Note: the PDK is modified. The flow below ran on IHP SG13G2 with a modified .lib file, in which the cells' delays, pin capacitances and power were randomly rescaled. The results are therefore not those of the original IHP SG13G2. The other PDK files (.lef, .gds, wire RC) are unchanged.

$ cat src/rtl/serial_rx_ctrl_if.sv
// rtl/serial_rx_ctrl_if.sv - serial receive front-end control/status bundle
interface serial_rx_ctrl_if;
    logic en;
    logic rx;
    logic shift_en;
    logic bit_out;
    logic busy;
    logic frame_valid;
    logic frame_err;

    modport master (
        output en,
        output rx,
        input  shift_en,
        input  bit_out,
        input  busy,
        input  frame_valid,
        input  frame_err
    );

    modport slave (
        input  en,
        input  rx,
        output shift_en,
        output bit_out,
        output busy,
        output frame_valid,
        output frame_err
    );
endinterface

$ cat src/rtl/serial_rx_ctrl.sv
// rtl/serial_rx_ctrl.sv - oversampling serial receiver front end driving a SIPO
module serial_rx_ctrl #(
    parameter int WIDTH        = 8,
    parameter int CLKS_PER_BIT = 16
) (
    input  logic             clk,
    input  logic             rst_n,
    serial_rx_ctrl_if.slave  bus
);
    localparam int CW = $clog2(CLKS_PER_BIT);
    localparam int BW = (WIDTH > 1) ? $clog2(WIDTH) : 1;
    localparam logic [CW-1:0] HALF_LAST = CW'(CLKS_PER_BIT / 2 - 1);
    localparam logic [CW-1:0] FULL_LAST = CW'(CLKS_PER_BIT - 1);
    localparam logic [BW-1:0] BIDX_LAST = BW'(WIDTH - 1);

    typedef enum logic [1:0] {
        S_IDLE  = 2'd0,
        S_START = 2'd1,
        S_DATA  = 2'd2,
        S_STOP  = 2'd3
    } state_t;

    state_t        state_q, state_d;
    logic [CW-1:0] cnt_q, cnt_d;
    logic [BW-1:0] bidx_q, bidx_d;
    logic          sync1_q, sync1_d;
    logic          sync2_q, sync2_d;
    logic          rx_dly_q, rx_dly_d;
    logic          shift_en_q, shift_en_d;
    logic          bit_out_q, bit_out_d;
    logic          busy_q, busy_d;
    logic          frame_valid_q, frame_valid_d;
    logic          frame_err_q, frame_err_d;

    logic rx_s;
    logic rx_s_d;
    logic fall;
    logic tick;

    assign rx_s   = sync2_q;
    assign rx_s_d = rx_dly_q;
    assign fall   = rx_s_d & ~rx_s;
    // START waits half a bit to land mid start bit; later states step a full bit.
    assign tick   = (state_q == S_START) ? (cnt_q == HALF_LAST) : (cnt_q == FULL_LAST);

    // Next-state, baud/bit counting and output pulse generation.
    always_comb begin
        sync1_d       = bus.rx;
        sync2_d       = sync1_q;
        rx_dly_d      = sync2_q;
        state_d       = state_q;
        cnt_d         = cnt_q + CW'(1);
        bidx_d        = bidx_q;
        bit_out_d     = bit_out_q;
        shift_en_d    = 1'b0;
        frame_valid_d = 1'b0;
        frame_err_d   = 1'b0;
        unique case (state_q)
            S_IDLE: begin
                cnt_d = '0;
                if (bus.en && fall) begin
                    state_d = S_START;
                    bidx_d  = '0;
                end
            end
            S_START: begin
                if (tick) begin
                    cnt_d   = '0;
                    // A high line at mid start bit means a glitch: drop silently.
                    state_d = rx_s ? S_IDLE : S_DATA;
                end
            end
            S_DATA: begin
                if (tick) begin
                    cnt_d      = '0;
                    bit_out_d  = rx_s;
                    shift_en_d = 1'b1;
                    if (bidx_q == BIDX_LAST) begin
                        state_d = S_STOP;
                    end else begin
                        bidx_d = bidx_q + BW'(1);
                    end
                end
            end
            S_STOP: begin
                if (tick) begin
                    cnt_d         = '0;
                    frame_valid_d = rx_s;
                    frame_err_d   = ~rx_s;
                    // Leave at mid stop bit so a following start edge is not missed.
                    state_d       = S_IDLE;
                end
            end
            default: state_d = S_IDLE;
        endcase
        busy_d = (state_d != S_IDLE);
    end

    // State, synchronizer and registered outputs; line flops idle high.
    always_ff @(posedge clk or negedge rst_n) begin
        if (!rst_n) begin
            state_q       <= S_IDLE;
            cnt_q         <= '0;
            bidx_q        <= '0;
            sync1_q       <= 1'b1;
            sync2_q       <= 1'b1;
            rx_dly_q      <= 1'b1;
            shift_en_q    <= 1'b0;
            bit_out_q     <= 1'b0;
            busy_q        <= 1'b0;
            frame_valid_q <= 1'b0;
            frame_err_q   <= 1'b0;
        end else begin
            state_q       <= state_d;
            cnt_q         <= cnt_d;
            bidx_q        <= bidx_d;
            sync1_q       <= sync1_d;
            sync2_q       <= sync2_d;
            rx_dly_q      <= rx_dly_d;
            shift_en_q    <= shift_en_d;
            bit_out_q     <= bit_out_d;
            busy_q        <= busy_d;
            frame_valid_q <= frame_valid_d;
            frame_err_q   <= frame_err_d;
        end
    end

    assign bus.shift_en    = shift_en_q;
    assign bus.bit_out     = bit_out_q;
    assign bus.busy        = busy_q;
    assign bus.frame_valid = frame_valid_q;
    assign bus.frame_err   = frame_err_q;
endmodule

$ cat src/flat_wrapper.sv
// flat-port wrapper written by rule: the top's interface ports become plain ports
module serial_rx_ctrl_flat 
#(
    parameter int WIDTH        = 8,
    parameter int CLKS_PER_BIT = 16
)
  (clk, rst_n, bus_en, bus_rx, bus_shift_en, bus_bit_out, bus_busy, bus_frame_valid, bus_frame_err);
  serial_rx_ctrl_if bus_i ();
  input  logic clk;
  input  logic rst_n;
  input wire logic [$bits(bus_i.en)-1:0] bus_en;
  input wire logic [$bits(bus_i.rx)-1:0] bus_rx;
  output wire logic [$bits(bus_i.shift_en)-1:0] bus_shift_en;
  output wire logic [$bits(bus_i.bit_out)-1:0] bus_bit_out;
  output wire logic [$bits(bus_i.busy)-1:0] bus_busy;
  output wire logic [$bits(bus_i.frame_valid)-1:0] bus_frame_valid;
  output wire logic [$bits(bus_i.frame_err)-1:0] bus_frame_err;
  assign bus_i.en = bus_en;
  assign bus_i.rx = bus_rx;
  assign bus_shift_en = bus_i.shift_en;
  assign bus_bit_out = bus_i.bit_out;
  assign bus_busy = bus_i.busy;
  assign bus_frame_valid = bus_i.frame_valid;
  assign bus_frame_err = bus_i.frame_err;
  serial_rx_ctrl #(.WIDTH(WIDTH), .CLKS_PER_BIT(CLKS_PER_BIT)) u_core (.clk(clk), .rst_n(rst_n), .bus(bus_i));
endmodule
$ cat config.mk
export PLATFORM = ihp-sg13g2
export DESIGN_NAME = serial_rx_ctrl_flat
export DESIGN_NICKNAME = d
export VERILOG_FILES = /design/src/rtl/serial_rx_ctrl_if.sv /design/src/rtl/serial_rx_ctrl.sv /design/src/flat_wrapper.sv
export SDC_FILE = /design/constraint.sdc
export NUM_CORES = 1
export LEC_CHECK = 0
export ABC_AREA = 1
export BUFFER_PORTS_ARGS = -buffer_cell sg13g2_buf_4
export CAP_MARGIN = 15
export CELL_PAD_IN_SITES_DETAIL_PLACEMENT = 1
export CELL_PAD_IN_SITES_GLOBAL_PLACEMENT = 1
export CORE_AREA = 18 18 81 84
export DETAILED_ROUTE_END_ITERATION = 16
export DIE_AREA = 0 0 99 102
export GPL_ROUTABILITY_DRIVEN = 0
export LIB_FILES = /design/modified/sg13g2_stdcell_typ_1p20V_25C.lib
export PLACE_DENSITY_LB_ADDON = 0.1
export REMOVE_ABC_BUFFERS = 1
export SLEW_MARGIN = 25
export SYNTH_ARGS = -nofsm -noshare
export SYNTH_HDL_FRONTEND = slang
export SYNTH_SLANG_ARGS = --single-unit
$ cat constraint.sdc
create_clock -name clk -period 0.8 [get_ports clk]
set_input_delay 0.04 -clock clk [delete_from_list [all_inputs] [get_ports clk]]
set_output_delay 0.04 -clock clk [all_outputs]
set_load 0.1 [all_outputs]
$ cat ihp-sg13g2_excerpts/config.mk
# From ihp-sg13g2/config.mk (excerpt)
# The design's config.mk overrides what is set with ?=.
export DONT_USE_CELLS += \
sg13g2_lgcp_1 \
sg13g2_sighold \
sg13g2_slgcp_1 \
sg13g2_dfrbp_2
export MIN_ROUTING_LAYER    ?= Metal2
export MAX_ROUTING_LAYER    ?= Metal5
$ cat ihp-sg13g2_excerpts/tech.lef
# From ihp-sg13g2/lef/sg13g2_tech.lef (excerpt)
LAYER Metal2
  TYPE ROUTING ;
  DIRECTION VERTICAL ;
  PITCH 0.48 ;
  WIDTH 0.20 ;
END Metal2
LAYER Metal3
  TYPE ROUTING ;
  DIRECTION HORIZONTAL ;
  PITCH 0.42 ;
  WIDTH 0.20 ;
END Metal3
LAYER Metal4
  TYPE ROUTING ;
  DIRECTION VERTICAL ;
  PITCH 0.48 ;
  WIDTH 0.20 ;
END Metal4
LAYER Metal5
  TYPE ROUTING ;
  DIRECTION HORIZONTAL ;
  PITCH 0.42 ;
  WIDTH 0.20 ;
END Metal5
# From ihp-sg13g2/lef/sg13g2_stdcell.lef (excerpt)
SITE CoreSite
  CLASS CORE ;
  SIZE 0.48 BY 3.78 ;
END CoreSite
$ cat ihp-sg13g2_excerpts/setRC.tcl
# From ihp-sg13g2/setRC.tcl (excerpt)
# Resistance in kohm and capacitance in pF, per um of wire. Final timing uses extracted values instead.
set_layer_rc -layer Metal2 -resistance 2.53519E-03 -capacitance 1.69121E-04
set_layer_rc -layer Metal3 -resistance 1.54329E-03 -capacitance 1.82832E-04
set_layer_rc -layer Metal4 -resistance 6.31424E-04 -capacitance 1.66454E-04
set_layer_rc -layer Metal5 -resistance 6.84051E-04 -capacitance 8.57431E-05
set_wire_rc -signal -resistance 2.07259E-03 -capacitance 1.73072E-04
set_wire_rc -clock -resistance 2.48603E-03 -capacitance 1.44812E-04
$ cat ihp-sg13g2_excerpts/modified/cells.lib
/* Modified .lib (not the original IHP SG13G2 values) */
/* Excerpt of the modified library that the flow read. Cells: for some kinds of gate, the type with
   the most instances after synthesis (run 1). Some cells of the worst setup path after synthesis
   (run 1) are included. Delay tables are given for some arcs of that path, cut to the rows and
   columns near its slews and loads. The other tables are samples, cut to their first index points.
   Other cells, attributes and tables are omitted. */
/* /design/modified/sg13g2_stdcell_typ_1p20V_25C.lib (modified) */
library (sg13g2_stdcell_typ_1p20V_25C) {
  delay_model : table_lookup;
  capacitive_load_unit (1,pf);
  leakage_power_unit : "1pW";
  time_unit : "1ns";
  voltage_unit : "1V";
  nom_voltage : 1.2;
  power_lut_template (POWER_7x7ds1) {
    variable_1 : input_transition_time;
    variable_2 : total_output_net_capacitance;
  }
  lu_table_template (TIMING_DELAY_7x7ds1) {
    variable_1 : input_net_transition;
    variable_2 : total_output_net_capacitance;
  }
  power_lut_template (passive_POWER_7x1ds1) {
    variable_1 : input_transition_time;
  }
  cell (sg13g2_a21oi_1) {
    area : 9.072;
    cell_leakage_power : 138.517;
    pin (Y) {
      direction : "output";
      function : "!((A1*A2)+B1)";
      timing () {
        related_pin : "A1";
        timing_sense : negative_unate;
        timing_type : combinational;
        cell_fall (TIMING_DELAY_7x7ds1) {
          index_1 ("0.0186, 0.0966, 0.174");
          index_2 ("0.001, 0.0234");
          values ( \
            "0.021718, 0.0738524", \
            "0.0377479, 0.0969579", \
            "0.0477765, 0.11728" \
          );
        }
      }
    }
    pin (A1) {
      direction : "input";
      capacitance : 0.00364684;
      rise_capacitance : 0.00361296;
      fall_capacitance : 0.00368072;
    }
    pin (A2) {
      direction : "input";
      capacitance : 0.00368988;
      rise_capacitance : 0.00374594;
      fall_capacitance : 0.00363382;
    }
    pin (B1) {
      direction : "input";
      capacitance : 0.00348273;
      rise_capacitance : 0.00356805;
      fall_capacitance : 0.00339743;
    }
  }
  cell (sg13g2_and2_1) {
    area : 9.072;
    cell_leakage_power : 104.584;
    pin (X) {
      direction : "output";
      function : "(A*B)";
      timing () {
        related_pin : "A";
        timing_sense : positive_unate;
        timing_type : combinational;
        cell_rise (TIMING_DELAY_7x7ds1) {
          index_1 ("0.0186, 0.0966");
          index_2 ("0.001, 0.0234");
          values ( \
            "0.0377896, 0.0769967", \
            "0.0561377, 0.0958996" \
          );
        }
      }
    }
    pin (A) {
      direction : "input";
      capacitance : 0.00282224;
      rise_capacitance : 0.00282425;
      fall_capacitance : 0.00282022;
    }
    pin (B) {
      direction : "input";
      capacitance : 0.00281509;
      rise_capacitance : 0.00287434;
      fall_capacitance : 0.00275584;
    }
  }
  cell (sg13g2_dfrbpq_1) {
    area : 48.9888;
    cell_leakage_power : 362.466;
    pin (Q) {
      direction : "output";
      function : "IQ";
      timing () {
        related_pin : "CLK";
        timing_sense : non_unate;
        timing_type : rising_edge;
        cell_rise (TIMING_DELAY_7x7ds1) {
          index_1 ("0.0186, 0.0966");
          index_2 ("0.001, 0.0234");
          values ( \
            "0.12505, 0.177245", \
            "0.155106, 0.207762" \
          );
        }
      }
    }
    pin (CLK) {
      direction : "input";
      capacitance : 0.00332362;
      rise_capacitance : 0.00356322;
      fall_capacitance : 0.00304408;
      internal_power () {
        rise_power (passive_POWER_7x1ds1) {
          index_1 ("0.0186, 0.0966, 0.174");
          values ( \
            "0.00994212, 0.00959445, 0.00961821" \
          );
        }
      }
    }
    pin (D) {
      direction : "input";
      capacitance : 0.00170354;
      rise_capacitance : 0.00169144;
      fall_capacitance : 0.00171566;
    }
    pin (RESET_B) {
      direction : "input";
      capacitance : 0.00610399;
      rise_capacitance : 0.00611591;
      fall_capacitance : 0.00609406;
    }
    ff (IQ,IQN) {
      clear : "RESET_B'";
      clocked_on : "CLK";
      next_state : "D";
    }
  }
  cell (sg13g2_inv_1) {
    area : 5.4432;
    cell_leakage_power : 54.8128;
    pin (Y) {
      direction : "output";
      function : "!(A)";
      timing () {
        related_pin : "A";
        timing_sense : negative_unate;
        timing_type : combinational;
        cell_rise (TIMING_DELAY_7x7ds1) {
          index_1 ("0.0186, 0.0966, 0.174");
          index_2 ("0.001, 0.0234");
          values ( \
            "0.0111049, 0.0458443", \
            "0.02151, 0.0687847", \
            "0.026708, 0.0869562" \
          );
        }
      }
      internal_power () {
        related_pin : "A";
        rise_power (POWER_7x7ds1) {
          index_1 ("0.0186, 0.0966");
          index_2 ("0.001, 0.0234, 0.039");
          values ( \
            "0.00147282, 0.00189395, 0.00188816", \
            "0.00147238, 0.00165952, 0.00173388" \
          );
        }
      }
    }
    pin (A) {
      direction : "input";
      capacitance : 0.00298215;
      rise_capacitance : 0.00303597;
      fall_capacitance : 0.00292834;
    }
  }
  cell (sg13g2_nand2_1) {
    area : 7.2576;
    cell_leakage_power : 56.8719;
    pin (Y) {
      direction : "output";
      function : "!(A*B)";
    }
    pin (A) {
      direction : "input";
      capacitance : 0.00253962;
      rise_capacitance : 0.00257632;
      fall_capacitance : 0.00250291;
    }
    pin (B) {
      direction : "input";
      capacitance : 0.00262075;
      rise_capacitance : 0.00272451;
      fall_capacitance : 0.00251698;
    }
  }
  cell (sg13g2_nand2_2) {
    area : 10.8864;
    pin (Y) {
      direction : "output";
      function : "!(A*B)";
      timing () {
        related_pin : "A";
        timing_sense : negative_unate;
        timing_type : combinational;
        cell_fall (TIMING_DELAY_7x7ds1) {
          index_1 ("0.0186, 0.0966");
          index_2 ("0.001, 0.0468");
          values ( \
            "0.0213744, 0.098935", \
            "0.0374714, 0.130811" \
          );
        }
      }
    }
    pin (A) {
      direction : "input";
      capacitance : 0.00492063;
      rise_capacitance : 0.00500211;
      fall_capacitance : 0.00483915;
    }
    pin (B) {
      direction : "input";
      capacitance : 0.00502755;
      rise_capacitance : 0.00523803;
      fall_capacitance : 0.00481708;
    }
  }
  cell (sg13g2_nand3_1) {
    area : 9.072;
    pin (Y) {
      direction : "output";
      function : "!(A*B*C)";
      timing () {
        related_pin : "B";
        timing_sense : negative_unate;
        timing_type : combinational;
        cell_fall (TIMING_DELAY_7x7ds1) {
          index_1 ("0.0186, 0.0966");
          index_2 ("0.001, 0.0234");
          values ( \
            "0.0410524, 0.145255", \
            "0.0610617, 0.17176" \
          );
        }
      }
    }
    pin (A) {
      direction : "input";
      capacitance : 0.0025342;
      rise_capacitance : 0.00256585;
      fall_capacitance : 0.00250254;
    }
    pin (B) {
      direction : "input";
      capacitance : 0.00264835;
      rise_capacitance : 0.00274112;
      fall_capacitance : 0.00255558;
    }
    pin (C) {
      direction : "input";
      capacitance : 0.00262167;
      rise_capacitance : 0.00272822;
      fall_capacitance : 0.00251512;
    }
  }
  cell (sg13g2_nor2_1) {
    area : 7.2576;
    cell_leakage_power : 49.7541;
    pin (Y) {
      direction : "output";
      function : "!(A+B)";
      internal_power () {
        related_pin : "B";
        rise_power (POWER_7x7ds1) {
          index_1 ("0.0186, 0.0966");
          index_2 ("0.001, 0.0234");
          values ( \
            "0.00349966, 0.00415423", \
            "0.00336897, 0.00375739" \
          );
        }
      }
    }
    pin (A) {
      direction : "input";
      capacitance : 0.0035576;
      rise_capacitance : 0.00352425;
      fall_capacitance : 0.00359094;
    }
    pin (B) {
      direction : "input";
      capacitance : 0.0034153;
      rise_capacitance : 0.00350154;
      fall_capacitance : 0.00332905;
    }
  }
  cell (sg13g2_nor2_2) {
    area : 10.8864;
    pin (Y) {
      direction : "output";
      function : "!(A+B)";
      timing () {
        related_pin : "B";
        timing_sense : negative_unate;
        timing_type : combinational;
        cell_rise (TIMING_DELAY_7x7ds1) {
          index_1 ("0.0966, 0.174");
          index_2 ("0.001, 0.0234, 0.039");
          values ( \
            "0.037657, 0.0972667, 0.131345", \
            "0.0453666, 0.117977, 0.15507" \
          );
        }
      }
    }
    pin (A) {
      direction : "input";
      capacitance : 0.00678988;
      rise_capacitance : 0.00673639;
      fall_capacitance : 0.00684338;
    }
    pin (B) {
      direction : "input";
      capacitance : 0.00655705;
      rise_capacitance : 0.00672881;
      fall_capacitance : 0.00638529;
    }
  }
  cell (sg13g2_nor2b_2) {
    area : 12.7008;
    pin (Y) {
      direction : "output";
      function : "!(A+!B_N)";
      timing () {
        related_pin : "B_N";
        timing_sense : positive_unate;
        timing_type : combinational;
        cell_rise (TIMING_DELAY_7x7ds1) {
          index_1 ("0.0186, 0.0966, 0.174");
          index_2 ("0.001, 0.0468");
          values ( \
            "0.0573468, 0.156207", \
            "0.0851063, 0.184053", \
            "0.103536, 0.203061" \
          );
        }
      }
    }
    pin (A) {
      direction : "input";
      capacitance : 0.00663583;
      rise_capacitance : 0.00681874;
      fall_capacitance : 0.00645294;
    }
    pin (B_N) {
      direction : "input";
      capacitance : 0.00313615;
      rise_capacitance : 0.00318827;
      fall_capacitance : 0.00308403;
    }
  }
  cell (sg13g2_o21ai_1) {
    area : 9.072;
    cell_leakage_power : 132.972;
    pin (Y) {
      direction : "output";
      function : "!((A1+A2)*B1)";
      timing () {
        related_pin : "A1";
        timing_sense : negative_unate;
        timing_type : combinational;
        cell_rise (TIMING_DELAY_7x7ds1) {
          index_1 ("0.0186, 0.0966, 0.174");
          index_2 ("0.001, 0.0234");
          values ( \
            "0.0541416, 0.181138", \
            "0.0772321, 0.207386", \
            "0.092246, 0.22985" \
          );
        }
      }
    }
    pin (A1) {
      direction : "input";
      capacitance : 0.00300068;
      rise_capacitance : 0.00308312;
      fall_capacitance : 0.00291824;
    }
    pin (A2) {
      direction : "input";
      capacitance : 0.00297313;
      rise_capacitance : 0.00313951;
      fall_capacitance : 0.00280676;
    }
    pin (B1) {
      direction : "input";
      capacitance : 0.00285657;
      rise_capacitance : 0.00293666;
      fall_capacitance : 0.00277648;
    }
  }
  cell (sg13g2_xnor2_1) {
    area : 14.5152;
    cell_leakage_power : 249.302;
    pin (Y) {
      direction : "output";
      function : "!(A^B)";
      timing () {
        related_pin : "A";
        timing_sense : non_unate;
        timing_type : combinational;
        cell_rise (TIMING_DELAY_7x7ds1) {
          index_1 ("0.0186, 0.0966");
          index_2 ("0.001, 0.0234");
          values ( \
            "0.028286, 0.0969358", \
            "0.0426077, 0.113663" \
          );
        }
      }
    }
    pin (A) {
      direction : "input";
      capacitance : 0.00579044;
      rise_capacitance : 0.00582463;
      fall_capacitance : 0.00575626;
    }
    pin (B) {
      direction : "input";
      capacitance : 0.00524096;
      rise_capacitance : 0.0052629;
      fall_capacitance : 0.00521902;
    }
  }
}
Results with the modified .lib:
# Word level (Yosys, flattened, before mapping)
# Index checks and enable logic that the tools add are counted.
[classes]
n_addsub = 2
mul = 0
div_mod_pow = 0
magnitude_cmp = 0
eq_ne = 9
shifts = 0
mux = 20
bitwise_logic = 2
n_reduce_logical = 7
[ops]
columns = ["op", "count"]
rows = [
  ["$mux 2", 6],
  ["$mux 3", 3],
  ["$pmux 2 s4", 1],
  ["$pmux 4 s2", 1],
  ["$mux 1", 7],
  ["$pmux 3 s2", 1],
  ["$add 4x1->4 const B", 1],
  ["$eq 2x2->1 const B", 2],
  ["$eq 4x3->1 const B", 1],
  ["$eq 4x4->1 const B", 1],
  ["$mux 4", 1],
  ["$ne 2x1->1 const B", 2],
  ["$reduce_and 4->1", 1],
  ["$reduce_bool 2->1", 2],
  ["$add 3x1->3 const B", 1],
  ["$eq 3x3->1 const B", 1],
  ["$reduce_or 3->1", 1],
  ["$eq 2x1->1 const B", 1],
  ["$logic_not 2->1", 1],
  ["$ne 2x2->1 const B", 1],
  ["$reduce_and 2->1", 1],
  ["$and 1x1->1", 1],
  ["$logic_and 1x1->1", 1],
  ["$not 1->1", 1],
]
[totals]
regBits = 17
latchBits = 0
ram_bits = 0
rom_bits = 0
inputBits = 4
out_inout_bits = 5
wordCells = 51
memories = 0

# Longest topological paths before layout
# Gate-level depths: netlist (run 1).
[logic_depth]
depth_word = 6
mapped_depth = 8
depth_no_buf = 8

# Worst setup path before layout (run 1)
# No wires, ideal clock.
[synth_path]
path_type = "register -> register"
startpoint = "register u_core.cnt_q[0]"
endpoint = "register u_core.busy_q, in the netlist u_core.bus.busy"
setup_time_ps = 94
arrival_time_ps = 519
required_time_ps = 706
path_slack_ps = 188
path_stages_with_launch = 7
n_path_buf = 0
period_less_slack_ps = 612
cell_sequence = "dfrbpq_1 > nand3_1 > nor2_2 > a21oi_1 > inv_1 > nor2b_2 > nand2_2"
[synth_between]
elab_chain_cells = 5
elab_cells_between_ends = 8
cone_classes = "eq/ne (2); mux (5); reduce/logical (1)"
[synth_lines]
columns = ["element", "line_no", "text"]
rows = [
  ["start: declaration", "serial_rx_ctrl.sv:24", "logic [CW-1:0] cnt_q, cnt_d;"],
  ["start signal: assignment", "serial_rx_ctrl.sv:115", "cnt_q <= cnt_d;"],
  ["$eq 4x4->1 / $eq 4x3->1 (equally long branches)", "serial_rx_ctrl.sv:44", "assign tick = (state_q == S_START) ? (cnt_q == HALF_LAST) : (cnt_q == FULL_LAST);"],
  ["$mux 1 (*)", "serial_rx_ctrl.sv:44", ""],
  ["$mux 2, on equally long branches", "serial_rx_ctrl.sv:86, serial_rx_ctrl.sv:74, serial_rx_ctrl.sv:67", ""],
  ["$pmux 2 s4 (*)", "serial_rx_ctrl.sv:58", "unique case (state_q)"],
  ["$reduce_bool 2->1 (*)", "serial_rx_ctrl.sv:96", "busy_d = (state_d != S_IDLE);"],
  ["named net u_core.busy_d", "serial_rx_ctrl.sv:31", "logic busy_q, busy_d;"],
  ["end signal: assignment", "serial_rx_ctrl.sv:122", "busy_q <= busy_d;"],
  ["end: declaration", "serial_rx_ctrl.sv:31", ""],
]
# Mark *: on every way through the listed nets, which the timed path passes. The rest lies on a longest branch.
# A chain may end at the register's enable or synchronous reset.

# Final worst setup path (run 1)
[layout_path]
startpoint = "register u_core.state_q[1]"
endpoint = "register u_core.bidx_q[0]"
[layout_between]
elab_chain_cells = 4
elab_cells_between_ends = 10
cone_classes = "eq/ne (5); mux (2); reduce/logical (3)"
[layout_lines]
columns = ["element", "line_no", "text"]
rows = [
  ["start: declaration", "serial_rx_ctrl.sv:23", "state_t state_q, state_d;"],
  ["start signal: assignment", "serial_rx_ctrl.sv:114", "state_q <= state_d;"],
  ["$eq 2x1->1", "serial_rx_ctrl.sv:44", ""],
  ["$mux 1", "serial_rx_ctrl.sv:44", ""],
  ["$ne 2x1->1 (no source line)", "n/a", ""],
  ["$reduce_and 4->1 (no source line)", "n/a", ""],
  ["end signal: assignment", "serial_rx_ctrl.sv:116", "bidx_q <= bidx_d;"],
  ["end: declaration", "serial_rx_ctrl.sv:25", "logic [BW-1:0] bidx_q, bidx_d;"],
]
# Several ways; a longest one is shown, not always the timed one.

# Use of the excerpt's cells after synthesis (run 1)
[synth_cell_usage]
columns = ["cell_type", "count", "total_area_um2"]
rows = [
  ["dfrbpq_1", 17, 832.8],
  ["inv_1", 16, 87.1],
  ["nor2_1", 10, 72.6],
  ["nand2_1", 9, 65.3],
  ["a21oi_1", 7, 63.5],
  ["nand2_2", 3, 32.7],
  ["nor2_2", 3, 32.7],
  ["nand3_1", 2, 18.1],
  ["o21ai_1", 2, 18.1],
  ["xnor2_1", 1, 14.5],
  ["nor2b_2", 1, 12.7],
  ["and2_1", 1, 9.1],
  ["types not in the excerpt (5)", 10, 114.3],
  ["total", 82, 1373.5],
]

# Slew, load and delay along the worst setup path after synthesis (run 1)
# No wires, ideal clock.
[synth_path_start]
path_type = "register -> register"
launch_clk_at_ns = 0.0000
[synth_arcs]
columns = ["cell_type", "pins", "edges", "input_slew_ns", "load_cap_pF", "cell_delay_ns", "t_out_ns"]
rows = [
  ["dfrbpq_1", "CLK->Q", "rise->rise", 0.0000, 0.0125, 0.1446, 0.1446],
  ["nand3_1", "B->Y", "rise->fall", 0.0490, 0.0156, 0.1186, 0.2632],
  ["nor2_2", "B->Y", "fall->rise", 0.1164, 0.0228, 0.1010, 0.3642],
  ["a21oi_1", "A1->Y", "rise->fall", 0.0894, 0.0029, 0.0413, 0.4055],
  ["inv_1", "A->Y", "fall->rise", 0.0276, 0.0032, 0.0158, 0.4213],
  ["nor2b_2", "B_N->Y", "rise->rise", 0.0125, 0.0080, 0.0704, 0.4917],
  ["nand2_2", "A->Y", "rise->fall", 0.0399, 0.0017, 0.0270, 0.5187],
]
[synth_capture]
arrival_time_ns = 0.5187
required_time_ns = 0.7065
path_slack_ns = 0.1878

Results with the modified .lib:
==> results of run 1 <==
==> sequential cells by signal (all words and copies together) (netlist names) <==
register,cells
u_core.rx_dly_d,1
u_core.bidx_q,3
u_core.state_q,2
u_core.sync1_q,1
u_core.bus.frame_err,1
u_core.bus.busy,1
u_core.bus.bit_out,1
u_core.bus.frame_valid,1
u_core.cnt_q,4
u_core.rx_dly_q,1
u_core.bus.shift_en,1
==> area by class of cell <==
| cell class | count | share of cell area |
|---|---|---|
| clock buffers | 8 | 0.0545 |
| repair buffers | 13 | 0.103 |
| multi-input cells | 49 | 0.278 |
| inverters | 16 | 0.0534 |
| flip-flops and latches | 17 | 0.511 |
==> how the worst max path moves through the flow <==
stage / depth (start not counted) / slack (ns) / start / to
after CTS: 5 / 0.08 / u_core.cnt_q[0]$_DFF_PN0_ / u_core.bus.busy$_DFF_PN0_
after global routing: 5 / 0.02 / u_core.state_q[0]$_DFF_PN0_ / u_core.bidx_q[1]$_DFFE_PN0P_
after detailed placement: 6 / 0.09 / u_core.cnt_q[0]$_DFF_PN0_ / u_core.bidx_q[1]$_DFFE_PN0P_
final: 6 / 0.12 / u_core.state_q[1]$_DFF_PN0_ / u_core.bidx_q[0]$_DFFE_PN0P_
after global placement: 5 / 0.1 / u_core.cnt_q[0]$_DFF_PN0_ / u_core.bus.busy$_DFF_PN0_
after floorplan: 6 / 0.19 / u_core.cnt_q[0]$_DFF_PN0_ / u_core.bus.busy$_DFF_PN0_
==> cells by family after synthesis <==
| kind of cell | after synthesis |
|---|---|
| AO/OA/AOI/OAI | 10 |
| XOR/XNOR | 1 |
| buffers and inverters | 16 |
| flip-flops | 17 |
| AND/OR/NAND/NOR | 38 |
==> critical path, cell delays in order (launching register included) <==
cell and delay, ns:
dfrbpq_1 0.18, inv_1 0.06, nor2_1 0.10, inv_1 0.06, nor3_2 0.11, a21oi_1 0.05
a21oi_1 0.03
==> metal layers <==
metal / vias up / track usage / wire length, um
Metal5: - / 0 / 0
Metal4: 0 / 0 / 0
Metal3: 0 / 0.0583 / 918
Metal2: 258 / 0.0973 / 1340
Metal1: 309 / - / -
==> power breakdown <==
group,switching (mW),internal (mW)
Combinational,0.492,0.332
Sequential,0.113,1.30
Clock,0.236,0.444
Total,0.841,2.07
==> cells in the final DEF (no fill, tap or decap) <==
| cell type | count |
|---|---|
| buf_1 | 3 |
| buf_2 | 5 |
| nor2b_1 | 2 |
| nor3_1 | 3 |
| nor2_1 | 10 |
| inv_1 | 16 |
| nor2b_2 | 1 |
| dlygate4sd3_1 | 1 |
| nand4_1 | 2 |
| dfrbpq_1 | 17 |
| o21ai_1 | 2 |
| a21oi_1 | 7 |
| nand2_2 | 3 |
| nand3_1 | 2 |
| nand2_1 | 9 |
| and2_1 | 1 |
| buf_4 | 12 |
| a21oi_2 | 1 |
| xnor2_1 | 1 |
| nor2_2 | 3 |
| nor3_2 | 2 |
==> stage by stage <==
| stage | power, mW | util | hold slack (ns) | std cells |
|---|---|---|---|---|
| after detailed placement | 2.23 | 0.377 | 0.123 | 93 |
| final | 2.92 | 0.407 | 0.0399 | 103 |
| after global placement | 2.23 | 0.377 | 0.123 | 93 |
| after CTS | 2.92 | 0.403 | 0.0341 | 102 |
| after floorplan | 2.00 | - | 0.0760 | 82 |
| after global routing | 3.09 | 0.407 | 0.0185 | 103 |
==> what timing repair did <==
item | CTS | global route
setup buffers | 0 | 1
setup endpoints to repair | 0 | 1
endpoints found under the hold margin | 1 | 0
hold buffers | 1 | 0
==> reports/metrics.yaml, run 1 <==
status: "finished, final reports clean"
cellPowerDensity_nw_per_um2: 1790
worstPathRequired_ns: 0.84
antenna_found_initial: 0
worst_pin_slew_ns: 0.184
grt_remaining_overflow: 0
final_layout_size_suffix_gt1_frac: 0.262
seq_area_frac_synth: 0.606
track_usage: 0.0380
synth_flop_cell: "dfrbpq_1"
r2r_cells: 6
rr_endpoint: "u_core.bidx_q[0]$_DFFE_PN0P_"
cts_max_level: 2
nFillCells: 298
io_pins: 9
hold_violations: 0
maxCapViolCount: 0
p_leak_nw: 119
drc_errors: 0
end_kind: "flop"
critPathLaunchType: "flop"
grt_max_degree: 9
clockRootBuffer: "buf_2"
syn_area_um2: 1370
r2r-start: "u_core.state_q[1]$_DFF_PN0_"
cts_tree: "done"
synth_compound_area_frac: 0.0700
ys_types: 17
yosys.cell_count.top_type: "dfrbpq_1"
vias_per_cell: 5.50
synth_comb_area_leader: "simple AND/OR/NAND/NOR gates"
fin_crit_ns: 0.684
n_tap_cell: 0
dr_total_vias: 567
yosys_warnings: 1
period_share: 0.855
place_hpwl_um: 1630
rsz0062_at_grt: "false"
cts_buffer_depth: 2
setup_ws_ns: 0.116
hp-class: "in2async"
final_cell_area_um2: 1630
yosysTopAreaCellShare: 0.606
synth-simple-area-share: 0.250
maxSlewHeadroom: 0.927
clkTransAtPathRegs_ns: 0.05
fmax_mhz: 1460
yosys.area_share.xor_xnor: 0.0106
clock-sinks: 17
grt_pass1_wl_um: 3880
start_util: 0.343
cp_max_fo: 5
dpl_worst_slack_ns: 0.0948
drt-total-wl_um: 2260
yosys-top-cells-area: "dfrbpq_1 (61%), inv_1 (6.3%), nor2_1 (5.3%)"
drtIter0Drc: 28
syn_to_final_growth_pct: 18.8
place_area_um2: 1510
antenna-diode-count: 0
cts_buffers: 5
die_w_um: 99
worstSetupPathType: "reg2reg"
detail-route-antenna-nets: 0
critPathArrivalTime_ns: 0.72
drv_fanout: 0
first_pass_iters: 2
nNetsFinal: 106
io_buffers: 8
drv_slew: 0
ys_ff_latch: 17
seq_area_um2: 833
die_area_um2: 10100
vdd_drop_max_mv: 16.8
tns_ns: 0
ctsResizeCount: 0
routedWlPerCell_um: 22.0
syn_area_per_cell_um2: 16.8
multi_input_area_um2: 454
reg2reg_slack_ns: 0.12
rows: 17
die_y_um: 102
clk_latency_ns: 0.13
muxShareOfSynthArea: 0
setup_viol: 0
grt_pass1_vias: 644
ys_top_cells_by_count: "dfrbpq_1 (17), inv_1 (16), nor2_1 (10)"
synth_top_area_cell: "dfrbpq_1"
skew_ns: 0.00566
synthCells: 82
core_area_um2: 4010
No activity file was read; power rests on OpenSTA's default activity.
==> inputs of run 2 (changes only) <==
- CORE_AREA: 18 18 81 84 -> 20 20 83 86
- CTS_CLUSTER_SIZE: not set -> 4
- DIE_AREA: 0 0 99 102 -> 0 0 103 106
Results with the modified .lib:
==> run 2 against run 1 <==
First-iteration DRC count down 43%. Sequential cell count unchanged. Via count down 3.0%. Sequential power about the same. Power down 1.5%. Critical path type unchanged. Critical endpoint is now u_core.bidx_q[1]$_DFFE_PN0P_. Largest cell class unchanged. Largest power group unchanged.
==> reports/metrics.yaml, run 2 (synthesized netlist as in run 1, its figures left out) <==
clk_latency_ns: 0.13
gr-usage-metal2: 0.0768
io_pins: 9
period_share: 0.864
busiest_layer: "Metal2"
drv_fanout: 0
grt_pass1_vias: 608
die_w_um: 103
antenna_found_initial: 0
skew_ns: 0.00300
antenna-diode-count: 0
track_usage: 0.0310
drtIter0Drc: 16
end_kind: "flop"
setup_viol: 0
tns_ns: 0
nNetsFinal: 105
fin_crit_ns: 0.691
drt-total-wl_um: 2040
rows: 16
final_layout_size_suffix_gt1_frac: 0.255
syn_to_final_growth_pct: 17.7
start_util: 0.364
grt_remaining_overflow: 0
status: "finished, final reports clean"
critPathLaunchType: "flop"
grt_pass1_wl_um: 3580
largest_reg_flops: 4
core_area_um2: 3770
place_hpwl_um: 1570
crit_slowest_cell: "dfrbpq_1"
hp-class: "in2async"
die_y_um: 106
grtUsagemetal3: 0.0510
grt_max_degree: 9
reg_top3: "u_core.cnt_q: 4 flops, u_core.bidx_q: 3 flops, u_core.state_q: 2 flops"
mostFrequentLayoutCell: "dfrbpq_1"
final_cell_mix: "dfrbpq_1 (17), inv_1 (16), buf_4 (11)"
clkTransAtPathRegs_ns: 0.04
n_tap_cell: 0
cp_top_family: "simple AND/OR/NAND/NOR gates"
cts_tree: "done"
cts_max_level: 2
p_leak_nw: 109
hold_violations: 0
first_pass_iters: 3
io_buffers: 8
worstSetupPathType: "reg2reg"
worst-path-buf-inv: 0
vdd_drop_max_mv: 8.99
post-cts-setup-buffers: 0
vias_per_cell: 5.39
crit_path_cell_trace: "nand3_1 > nor2_2 > nor2_2 > a21oi_2 > nand2_1 > nand2_2"
dr_total_vias: 550
clockRootBuffer: "buf_2"
clock-sinks: 17
cp_max_fo: 6
maxSlewHeadroom: 0.928
cp_common_cell: "nor2_2"
max_stage_delay_ns: 0.17
critPathArrivalTime_ns: 0.73
fmax_mhz: 1450
cts_buffer_depth: 2
regMostFlops: "u_core.cnt_q"
die_area_um2: 10900
worstPathRequired_ns: 0.84
cellPowerDensity_nw_per_um2: 1780
worst_pin_slew_ns: 0.180
rsz0062_at_grt: "false"
maxCapViolCount: 0
use_metal4: 0
fin_util: 0.428
cts_buffers: 5
drc_errors: 0
detail-route-antenna-nets: 0
routedWlPerCell_um: 20.0
drv_slew: 0
-- run 2: cell count changes in the layout (fill, tap and decap cells not counted) --
cell   change
buf_4      -1
-- run 2: worst paths after layout --
| kind | start | to | slack, ns | cells past startpoint |
|---|---|---|---|---|
| max | u_core.cnt_q[0]$_DFF_PN0_ | u_core.bidx_q[1]$_DFFE_PN0P_ | 0.11 | 6 |
| min | rst_n | u_core.sync1_q$_DFF_PN1_ | 0.04 | 1 |
| max reg2reg | u_core.cnt_q[0]$_DFF_PN0_ | u_core.bidx_q[1]$_DFFE_PN0P_ | 0.11 | 6 |
| min reg2reg | u_core.sync1_q$_DFF_PN1_ | u_core.rx_dly_d$_DFF_PN1_ | 0.16 | 0 |
| max in group asynchronous | rst_n | u_core.cnt_q[2]$_DFF_PN0_ | 0.55 | 2 |
| min in group clk | u_core.sync1_q$_DFF_PN1_ | u_core.rx_dly_d$_DFF_PN1_ | 0.16 | 0 |
-- run 2: area by class of cell --
class / count / area (um2)
timing repair buffer: 12 / 154
fill: 272 / 2160
clock buffer: 8 / 88.9
sequential: 17 / 833
inverter: 16 / 87.1
multi-input combinational: 49 / 454
-- run 2: stage by stage --
step	area [um2]	total power [mW]	hold WS, ns	setup slack (ns)	instances
2_1_floorplan	1370	2.00	0.0760	0.188	82
3_3_place_gp	1510	2.22	0.124	0.131	93
3_5_place_dp	1510	2.23	0.124	0.111	93
4_1_cts	1620	2.90	0.0337	0.0984	102
5_1_grt	1620	3.03	0.0225	0.0257	102
6_report	1620	2.87	0.0386	0.109	102
-- run 2: power by group --
group | switching, mW | internal (mW)
Combinational | 0.480 | 0.318
Sequential | 0.111 | 1.30
Clock | 0.221 | 0.444
-- run 2: timing repair --
| item | in CTS | in global routing |
|---|---|---|
| hold endpoints to repair | 1 | 0 |
| gates resized for setup | 0 | 0 |
| hold buffers | 1 | 0 |
-- run 2: routing by layer --
metal   share of wire  wire (um)
Metal3           0.49       1010
Metal5              0          0
Metal4         0.0029          6
Metal2           0.50       1020
==> inputs of run 3 (changes only) <==
- RECOVER_POWER: not set -> 50
Results with the modified .lib:
==> run 3 against run 2 <==
First-iteration DRC count is 6.3% lower. Global-route usage did not move. Via count up 0.18%. Design area is 0.45% lower. Non-clock buffer count unchanged. Sequential cell count is the same. Count of clock-buffer cells in the layout unchanged. Largest power group unchanged. Register-to-register slack about the same. Core utilization fell by 0.19 points. Sequential power about the same. Sequential share of layout area increased by 0.23 points.
==> reports/metrics.yaml, run 3 (synthesized netlist as in run 1, its figures left out) <==
status: "finished, final reports clean"
largest_reg_flops: 4
rsz0062_at_grt: "false"
wl_metal4_um: 6
clockRootBuffer: "buf_2"
end_kind: "flop"
hold_violations: 0
drt-total-wl_um: 2040
dr_total_vias: 551
worstSetupPathType: "reg2reg"
fin_util: 0.426
mostFrequentLayoutCell: "dfrbpq_1"
drtIter0Drc: 15
period_share: 0.864
die_w_um: 103
routedWlPerCell_um: 20.0
fin_crit_ns: 0.691
cellPowerDensity_nw_per_um2: 1780
crit_start: "u_core.cnt_q[0]$_DFF_PN0_"
cp_max_fo: 6
tns_ns: 0
p_leak_nw: 109
critPathLaunchType: "flop"
setup_viol: 0
grt_pass1_wl_um: 3580
cp_common_cell: "nor2_2"
first_pass_iters: 3
cts_max_level: 2
holdWs_ns: 0.0474
syn_to_final_growth_pct: 17.2
grt_remaining_overflow: 0
place_area_um2: 1510
maxSlewHeadroom: 0.928
grt_max_degree: 9
nFillCells: 272
vdd_drop_max_mv: 8.99
core_area_um2: 3770
nNetsFinal: 105
grtUsagemetal3: 0.0510
final_cell_mix: "dfrbpq_1 (17), inv_1 (16), nor2_1 (10)"
die_area_um2: 10900
wl_metal3_um: 1000
use_metal4: 0
drt-metal2-wl_um: 1030
maxCapViolCount: 0
antenna-diode-count: 0
cts_tree: "done"
crit_path_cell_trace: "nand3_1 > nor2_2 > nor2_2 > a21oi_2 > nand2_1 > nand2_2"
busiest_layer: "Metal2"
detail-route-antenna-nets: 0
reg2reg_slack_ns: 0.11
cts_buffer_depth: 2
reg_top3: "u_core.cnt_q: 4 flops, u_core.bidx_q: 3 flops, u_core.state_q: 2 flops"
hp-class: "in2async"
grt_pass1_vias: 608
final_layout_size_suffix_gt1_frac: 0.235
r2r-start: "u_core.cnt_q[0]$_DFF_PN0_"
cts_buffers: 5
clkTransAtPathRegs_ns: 0.04
skew_ns: 0.00298
rr_endpoint: "u_core.bidx_q[1]$_DFFE_PN0P_"
io_pins: 9
max_stage_delay_ns: 0.17
clk_latency_ns: 0.13
regMostFlops: "u_core.cnt_q"
vias_per_cell: 5.40
worstPathRequired_ns: 0.84
rows: 16
seq_area_um2: 833
final_cell_area_um2: 1610
multi_input_area_um2: 454
r2r_cells: 6
place_hpwl_um: 1570
gr-usage-metal2: 0.0768
fmax_mhz: 1450
io_buffers: 8
worst_pin_slew_ns: 0.180
die_y_um: 106
track_usage: 0.0310
antenna_found_initial: 0
critPathArrivalTime_ns: 0.73
start_util: 0.364
crit_slowest_cell: "dfrbpq_1"
drv_fanout: 0
drc_errors: 0
clock-sinks: 17
drv_slew: 0
n_tap_cell: 0
==> run 3: cell count changes in the layout (fill, tap and decap cells not counted), sizes merged <==
cell	before	now
dlygate4sd2	0	1
buf	19	18
==> run 3: critical path, delay by kind of cell, from the launching register on <==
kind | cells | cell delay [ns]
AO/OA/AOI/OAI | 1 | 0.06
flip-flops | 1 | 0.17
AND/OR/NAND/NOR | 5 | 0.38
==> run 3: what timing repair did <==
item / CTS / global route
gates resized for setup: 0 / 0
hold buffers: 1 / 0
hold endpoints to repair: 1 / 0
setup buffers: 0 / 0
==> run 3: per-stage QoR <==
step | setup slack [ns] | cells | total power, mW
after floorplan | 0.188 | 82 | 2.00
after global placement | 0.131 | 93 | 2.22
after detailed placement | 0.111 | 93 | 2.23
after CTS | 0.0984 | 102 | 2.90
after global routing | 0.0257 | 102 | 3.03
final | 0.109 | 102 | 2.87
==> run 3: per-layer routing <==
metal / vias up / share of wire
Metal1: 308 / -
Metal2: 239 / 0.51
Metal3: 4 / 0.49
Metal4: 0 / 0.0029
Metal5: - / 0
==> run 3: where the power goes <==
group / switching [mW] / internal [mW] / total, mW
Clock: 0.221 / 0.444 / 0.664
Sequential: 0.111 / 1.30 / 1.41
Combinational: 0.480 / 0.314 / 0.794
Total: 0.811 / 2.06 / 2.87
==> run 3: worst max-delay path by stage <==
stage	endpoint	cells past startpoint	slack [ns]
2_1_floorplan	u_core.bus.busy$_DFF_PN0_	6	0.19
3_3_place_gp	u_core.bus.busy$_DFF_PN0_	6	0.13
3_5_place_dp	u_core.bidx_q[1]$_DFFE_PN0P_	6	0.11
4_1_cts	u_core.bidx_q[1]$_DFFE_PN0P_	6	0.1
5_1_grt	u_core.bus.busy$_DFF_PN0_	6	0.03
6_report	u_core.bidx_q[1]$_DFFE_PN0P_	6	0.11
==> run 3: cell type report <==
| type | instances | share of cell area |
|---|---|---|
| sequential | 17 | 0.517 |
| multi-input combinational | 49 | 0.282 |
| timing repair buffer | 12 | 0.0913 |
| clock buffer | 8 | 0.0552 |
| inverter | 16 | 0.0541 |
